### config.mk
export PLATFORM = asap7
export DESIGN_NAME = fifo_wr_arbiter
export DESIGN_NICKNAME = d
export VERILOG_FILES = /design/src/rtl/fifo_arb_pkg.sv /design/src/rtl/fifo_wr_arbiter_rr_pick.sv /design/src/rtl/fifo_wr_arbiter.sv
export SDC_FILE = /design/constraint.sdc
export NUM_CORES = 1
export LEC_CHECK = 0
export ABC_AREA = 0
export BUFFER_PORTS_ARGS = -buffer_cell BUFx2_ASAP7_75t_R
export CORE_MARGIN = 1
export CORE_UTILIZATION = 50
export CORNER = BC
export CTS_BUF_LIST = BUFx2_ASAP7_75t_R
export DETAILED_ROUTE_END_ITERATION = 10
export PLACE_DENSITY_LB_ADDON = 0.25
export SKIP_CTS_REPAIR_TIMING = 1
export SYNTH_ARGS = -nofsm -noshare
export SYNTH_HDL_FRONTEND = slang
export SYNTH_SLANG_ARGS = --single-unit
### constraint.sdc
# times in ps, capacitances in fF
create_clock -name clk -period 343 [get_ports clk]
set_input_delay 17.15 -clock clk [delete_from_list [all_inputs] [get_ports clk]]
set_output_delay 17.15 -clock clk [all_outputs]
set_load 1 [all_outputs]
### src/rtl/fifo_arb_pkg.sv
// Shared types and width helpers for the round-robin FIFO write arbiter.
// Used by fifo_wr_arbiter and rr_pick.
package fifo_arb_pkg;

  typedef enum logic {
    ST_IDLE  = 1'b0,
    ST_GRANT = 1'b1
  } arb_state_e;

  // A single requester still needs a 1-bit pointer, so clamp the width at 1.
  function automatic int ptr_width(input int n);
    return (n > 1) ? $clog2(n) : 1;
  endfunction

  function automatic int cnt_width(input int burst);
    return $clog2(burst + 1);
  endfunction

endpackage

### src/rtl/fifo_wr_arbiter_rr_pick.sv
// Combinational round-robin find-first.
// Scans from ptr+1 upward, wrapping at N-1, and returns the first requester that is set.
module rr_pick
  import fifo_arb_pkg::*;
#(
  parameter int N  = 3,
  parameter int PW = ptr_width(N)
) (
  input  logic [N-1:0]  req,
  input  logic [PW-1:0] ptr,
  output logic [N-1:0]  onehot,
  output logic [PW-1:0] idx,
  output logic          any
);

  logic [PW-1:0] cand;

  // N need not be a power of two, so wrap by comparing against N-1.
  always_comb begin
    onehot = '0;
    idx    = '0;
    any    = 1'b0;
    cand   = ptr;
    for (int k = 0; k < N; k++) begin
      cand = (cand == PW'(N - 1)) ? '0 : cand + 1'b1;
      if (!any && req[cand]) begin
        any          = 1'b1;
        idx          = cand;
        onehot[cand] = 1'b1;
      end
    end
  end

endmodule

### src/rtl/fifo_wr_arbiter.sv
// Round-robin arbiter sharing one FIFO write port among N sources, with bursts of up to BURST beats.
// Defining ARB_STALL_CNT_EN adds a saturating stall_cnt output.
module fifo_wr_arbiter
  import fifo_arb_pkg::*;
#(
  parameter int N     = 3,
  parameter int WIDTH = 8,
  parameter int BURST = 4
) (
  input  logic               clk,
  input  logic               rst,
  input  logic [N-1:0]       req_valid,
  input  logic [N*WIDTH-1:0] req_data,
  output logic [N-1:0]       req_ready,
  input  logic               fifo_full,
  output logic               fifo_wr_en,
  output logic [WIDTH-1:0]   fifo_wr_data,
  output logic [N-1:0]       grant
`ifdef ARB_STALL_CNT_EN
  ,
  output logic [15:0]        stall_cnt
`endif
);

  localparam int PW = ptr_width(N);
  localparam int CW = cnt_width(BURST);

  arb_state_e    state_q, state_d;
  logic [N-1:0]  grant_q, grant_d;
  logic [CW-1:0] beat_cnt_q, beat_cnt_d;
  logic [PW-1:0] last_ptr_q, last_ptr_d;

  logic [PW-1:0] g_idx;
  logic          g_valid;
  logic          xfer;
  logic [N-1:0]  pick_onehot;
  logic [PW-1:0] pick_idx;
  logic          pick_any;

  rr_pick #(
    .N  (N),
    .PW (PW)
  ) u_rr_pick (
    .req    (req_valid),
    .ptr    (last_ptr_q),
    .onehot (pick_onehot),
    .idx    (pick_idx),
    .any    (pick_any)
  );

  always_comb begin
    g_idx = '0;
    for (int i = 0; i < N; i++) begin
      if (grant_q[i]) g_idx = PW'(i);
    end
  end

  assign g_valid      = req_valid[g_idx];
  assign xfer         = (state_q == ST_GRANT) && g_valid && !fifo_full;
  assign fifo_wr_en   = xfer;
  assign req_ready    = grant_q & {N{xfer}};
  assign fifo_wr_data = xfer ? req_data[int'(g_idx)*WIDTH +: WIDTH] : '0;
  assign grant        = grant_q;

  // A stall (valid while full) falls through both branches and holds grant and beat count.
  always_comb begin
    state_d    = state_q;
    grant_d    = grant_q;
    beat_cnt_d = beat_cnt_q;
    last_ptr_d = last_ptr_q;
    case (state_q)
      ST_IDLE: begin
        if (pick_any) begin
          state_d    = ST_GRANT;
          grant_d    = pick_onehot;
          last_ptr_d = pick_idx;
          beat_cnt_d = '0;
        end
      end
      ST_GRANT: begin
        if (!g_valid) begin
          state_d = ST_IDLE;
          grant_d = '0;
        end else if (xfer) begin
          beat_cnt_d = beat_cnt_q + 1'b1;
          if (beat_cnt_q == CW'(BURST - 1)) begin
            state_d = ST_IDLE;
            grant_d = '0;
          end
        end
      end
    endcase
  end

  always_ff @(posedge clk) begin
    if (rst) begin
      state_q    <= ST_IDLE;
      grant_q    <= '0;
      beat_cnt_q <= '0;
      last_ptr_q <= PW'(N - 1);
    end else begin
      state_q    <= state_d;
      grant_q    <= grant_d;
      beat_cnt_q <= beat_cnt_d;
      last_ptr_q <= last_ptr_d;
    end
  end

`ifdef ARB_STALL_CNT_EN
  logic [15:0] stall_cnt_q, stall_cnt_d;

  always_comb begin
    stall_cnt_d = stall_cnt_q;
    if ((state_q == ST_GRANT) && g_valid && fifo_full && (stall_cnt_q != 16'hFFFF))
      stall_cnt_d = stall_cnt_q + 16'd1;
  end

  always_ff @(posedge clk) begin
    if (rst) stall_cnt_q <= '0;
    else     stall_cnt_q <= stall_cnt_d;
  end

  assign stall_cnt = stall_cnt_q;
`endif

endmodule

==> flow_summary_export.csv <==
group,metric,value,unit
setup_path,cp_slowest_cell,"DFFHQNx1",
setup_path,rr_startpoint,"grant[2]$_SDFFE_PP0P_",
cts,cts_tree,"built",
sta,rsz0062_at_grt,"false",
floorplanning,ios,45,
global_route,grt_pass1_wl,456,um
finish,nNetsFinal,179,
synthesis,synthFlopType,"DFFHQNx1",
detailed_routing,vias,1116,
finish,drive_gt1_share,59.5,%
pwr,powerDensity,7460,nW/um2
pwr,finalPower,0.119,mW
setup_path,worstPathArrival,250,ps
floorplanning,core_area,23.9,um2
cts,numCtsBuffers,3,
sta,tightest_slew,67.1,ps
sta,tns,0,ps
cts,cts-root-buf,"BUFx2",
sta,drv_slew,0,
cts,cts.sinks,9,
setup_path,cp-end-kind,"output pin",
detailed_routing,via_per_inst,6.07,
finish,fill_cells,156,
setup_path,startpoint_type,"flop",
pwr,power_switching_share,31.0,%
detailed_routing,wl_m2,95,um
cts,clkLatencyLatePin,29,ps
sta,holdWs,18.3,ps
synthesis,synthCells,111,
setup_path,r2r_cells,4,
detailed_routing,drt-pass1-iter-count,3,
sta,finalSetupViolCount,0,
outcome,status,"completed",
sta,period_needed,267,ps
pwr,p_leak,10.2,nW
detailed_routing,ant_nets,0,
finish,num_antenna_cells,0,
sta,period_share,77.9,%
floorplanning,dieWidth,6.99,um
finish,layout_commonest_cell,"BUFx2",
global_route,grt_max_degree,13,
hold_path,hold_depth,3,
flow_run,maxCapViolations,0,
detailed_routing,wl_m3,125,um
setup_path,reg2reg_to,"beat_cnt_q[0]$_SDFFE_PP0P_",
floorplanning,die_y,6.99,um
setup_path,worstPathMaxFanout,12,
global_route,grt.total_usage,7.22,%
pwr,switchingPower,0.0370,mW
pwr,intPower,0.0824,mW
pwr,seq_power_share,39.8,%
synthesis,yosysSeqAreaShare,21.1,%
setup_path,r2r_slack,145,ps
setup_path,cpPeakStageDelay,65,ps
finish,stdcell_count,184,
hold_path,hold_start,"rst",
place,portBuffers,44,
sta,clock_skew,1.72,ps
floorplanning,start_util,52.1,%
hold_path,holdPathEnd,"grant[1]$_SDFFE_PP0P_",
place,dpl_cell_area,15.7,um2
detailed_routing,post_drt_wl_per_cell,1.47,um
finish,areaGrowthSynthToFinish,28.5,%
floorplanning,die-area,48.9,um2
cts,clockBufferDepth,2,
sta,fmax,3740,MHz
global_route,grt_pass1_vias,1107,
global_route,grt-ovfl-total,0,
cts,clk_pin_slew_worst_paths,14,ps
hold_path,hold_path.class,"in2reg",
sta,slew_headroom,79.0,%
pwr,vdd_drop_max,0.00278,V
setup_path,crit_chain,"INVx1 -> AOI211x1 -> NOR2x2 -> OA211x2 -> BUFx2",
cts,h-tree-depth,1,
synthesis,ys_seq_elements,9,
place,gp_congestion,0.490,
floorplanning,num_rows,18,
pwr,combPwrFrac,34.9,%
place,dp_hpwl,224,um
setup_path,crit_type,"reg2out",
synthesis,synth.distinct_cells,28,
detailed_routing,dr_wl_m4,19,um
detailed_routing,initialDrtViolationCount,19,
synthesis,yosysWarningCount,1,
detailed_routing,route.detailed.drc,0,
synthesis,synth_area,12.5,um2
place,dp.cells,180,
pwr,pwr-share-clk,25.3,%
sta,hold_violations,0,
synthesis,syn-num-nets,141,
finish,design_area,16.0,um2
finish,final_cell_mix,"BUFx2 (48), AND2x2 (14), AO21x1 (14)",
detailed_routing,wl,271,um
setup_path,cp.required,326,ps
synthesis,async_reset_ff_share,0,%
synthesis,syn_area_per_cell,0.112,um2
## routing by layer
metal	part of all wire, %	track usage (%)	up-vias
M1	-	-	456
M2	35	14.3	552
M3	46	13.2	71
M4	7.0	2.78	37
M5	11	5.51	0
M6	0	0	0
M7	0	0	-
## cell usage after synthesis (2+ instances only)
| master | number | area [um2] |
|---|---|---|
| AND2x2 | 14 | 1.22 |
| AND3x1 | 3 | 0.262 |
| AO21x1 | 14 | 1.22 |
| AO22x1 | 2 | 0.262 |
| AO32x1 | 2 | 0.233 |
| AOI211x1 | 3 | 0.525 |
| AOI21x1 | 2 | 0.233 |
| BUFx2 | 7 | 0.510 |
| BUFx6f | 2 | 0.292 |
| DFFHQNx1 | 9 | 2.62 |
| INVx1 | 7 | 0.306 |
| NAND2x1 | 3 | 0.262 |
| NOR2x1 | 8 | 0.700 |
| OA211x2 | 9 | 1.05 |
| OA21x2 | 3 | 0.306 |
| OR2x2 | 9 | 0.787 |
| OR3x1 | 2 | 0.175 |
| OR4x1 | 2 | 0.204 |
## worst max path at each step
stage                                startpoint               to  slack (ps)  cells after the start
after global routing      grant[2]$_SDFFE_PP0P_  fifo_wr_data[7]          61                      5
after detailed placement  grant[2]$_SDFFE_PP0P_  fifo_wr_data[6]         109                      5
after global placement    grant[2]$_SDFFE_PP0P_  fifo_wr_data[4]         115                      5
after floorplan           grant[1]$_SDFFE_PP0P_  fifo_wr_data[1]         174                      6
after CTS                 grant[2]$_SDFFE_PP0P_  fifo_wr_data[6]          75                      5
final                     grant[2]$_SDFFE_PP0P_  fifo_wr_data[2]          76                      5
## through the flow
stage / worst slack (ps) / util [%]
final: 75.8 / 67.0
after global routing: 61.1 / 67.0
after CTS: 75.2 / 67.0
after detailed placement: 109 / 65.8
after global placement: 115 / 65.8
after floorplan: 174 / -
## power by group through the flow
stage,combinational (mW),sequential (mW),clock (mW)
floorplan,0.0358,0.0457,0
global placement,0.0413,0.0487,0
detailed placement,0.0416,0.0488,0
CTS,0.0417,0.0476,0.0307
global route,0.0435,0.0478,0.0324
finish,0.0416,0.0476,0.0302
## registers in the layout, indices dropped and copies added (netlist names)
register	count
grant	3
last_ptr_q	2
beat_cnt_q	3
state_q	1
## cell families (layout without fill, tap and decap cells)
kind of cell	after synthesis	after routing	synth area share [%]
simple gates	46	46	34.3
compound gates	37	37	33.6
buf+inv	19	56	11.0
flops	9	9	21.1
## critical path, delay by kind of cell, from the launching register on
family / cells / cell delay, ps
AO/OA/AOI/OAI: 2 / 74
buffers and inverters: 2 / 53
flip-flops: 1 / 65
AND/OR/NAND/NOR: 1 / 27
## cell type report
class | instances | area, um2 | share of cell area [%]
flip-flops and latches | 9 | 2.62 | 16.4
well taps | 36 | 1.05 | 6.56
clock buffers | 4 | 0.292 | 1.82
repair buffers | 44 | 3.21 | 20.1
multi-input cells | 83 | 8.46 | 52.9
inverters | 8 | 0.365 | 2.28
Power figures use the tool's default switching activity.
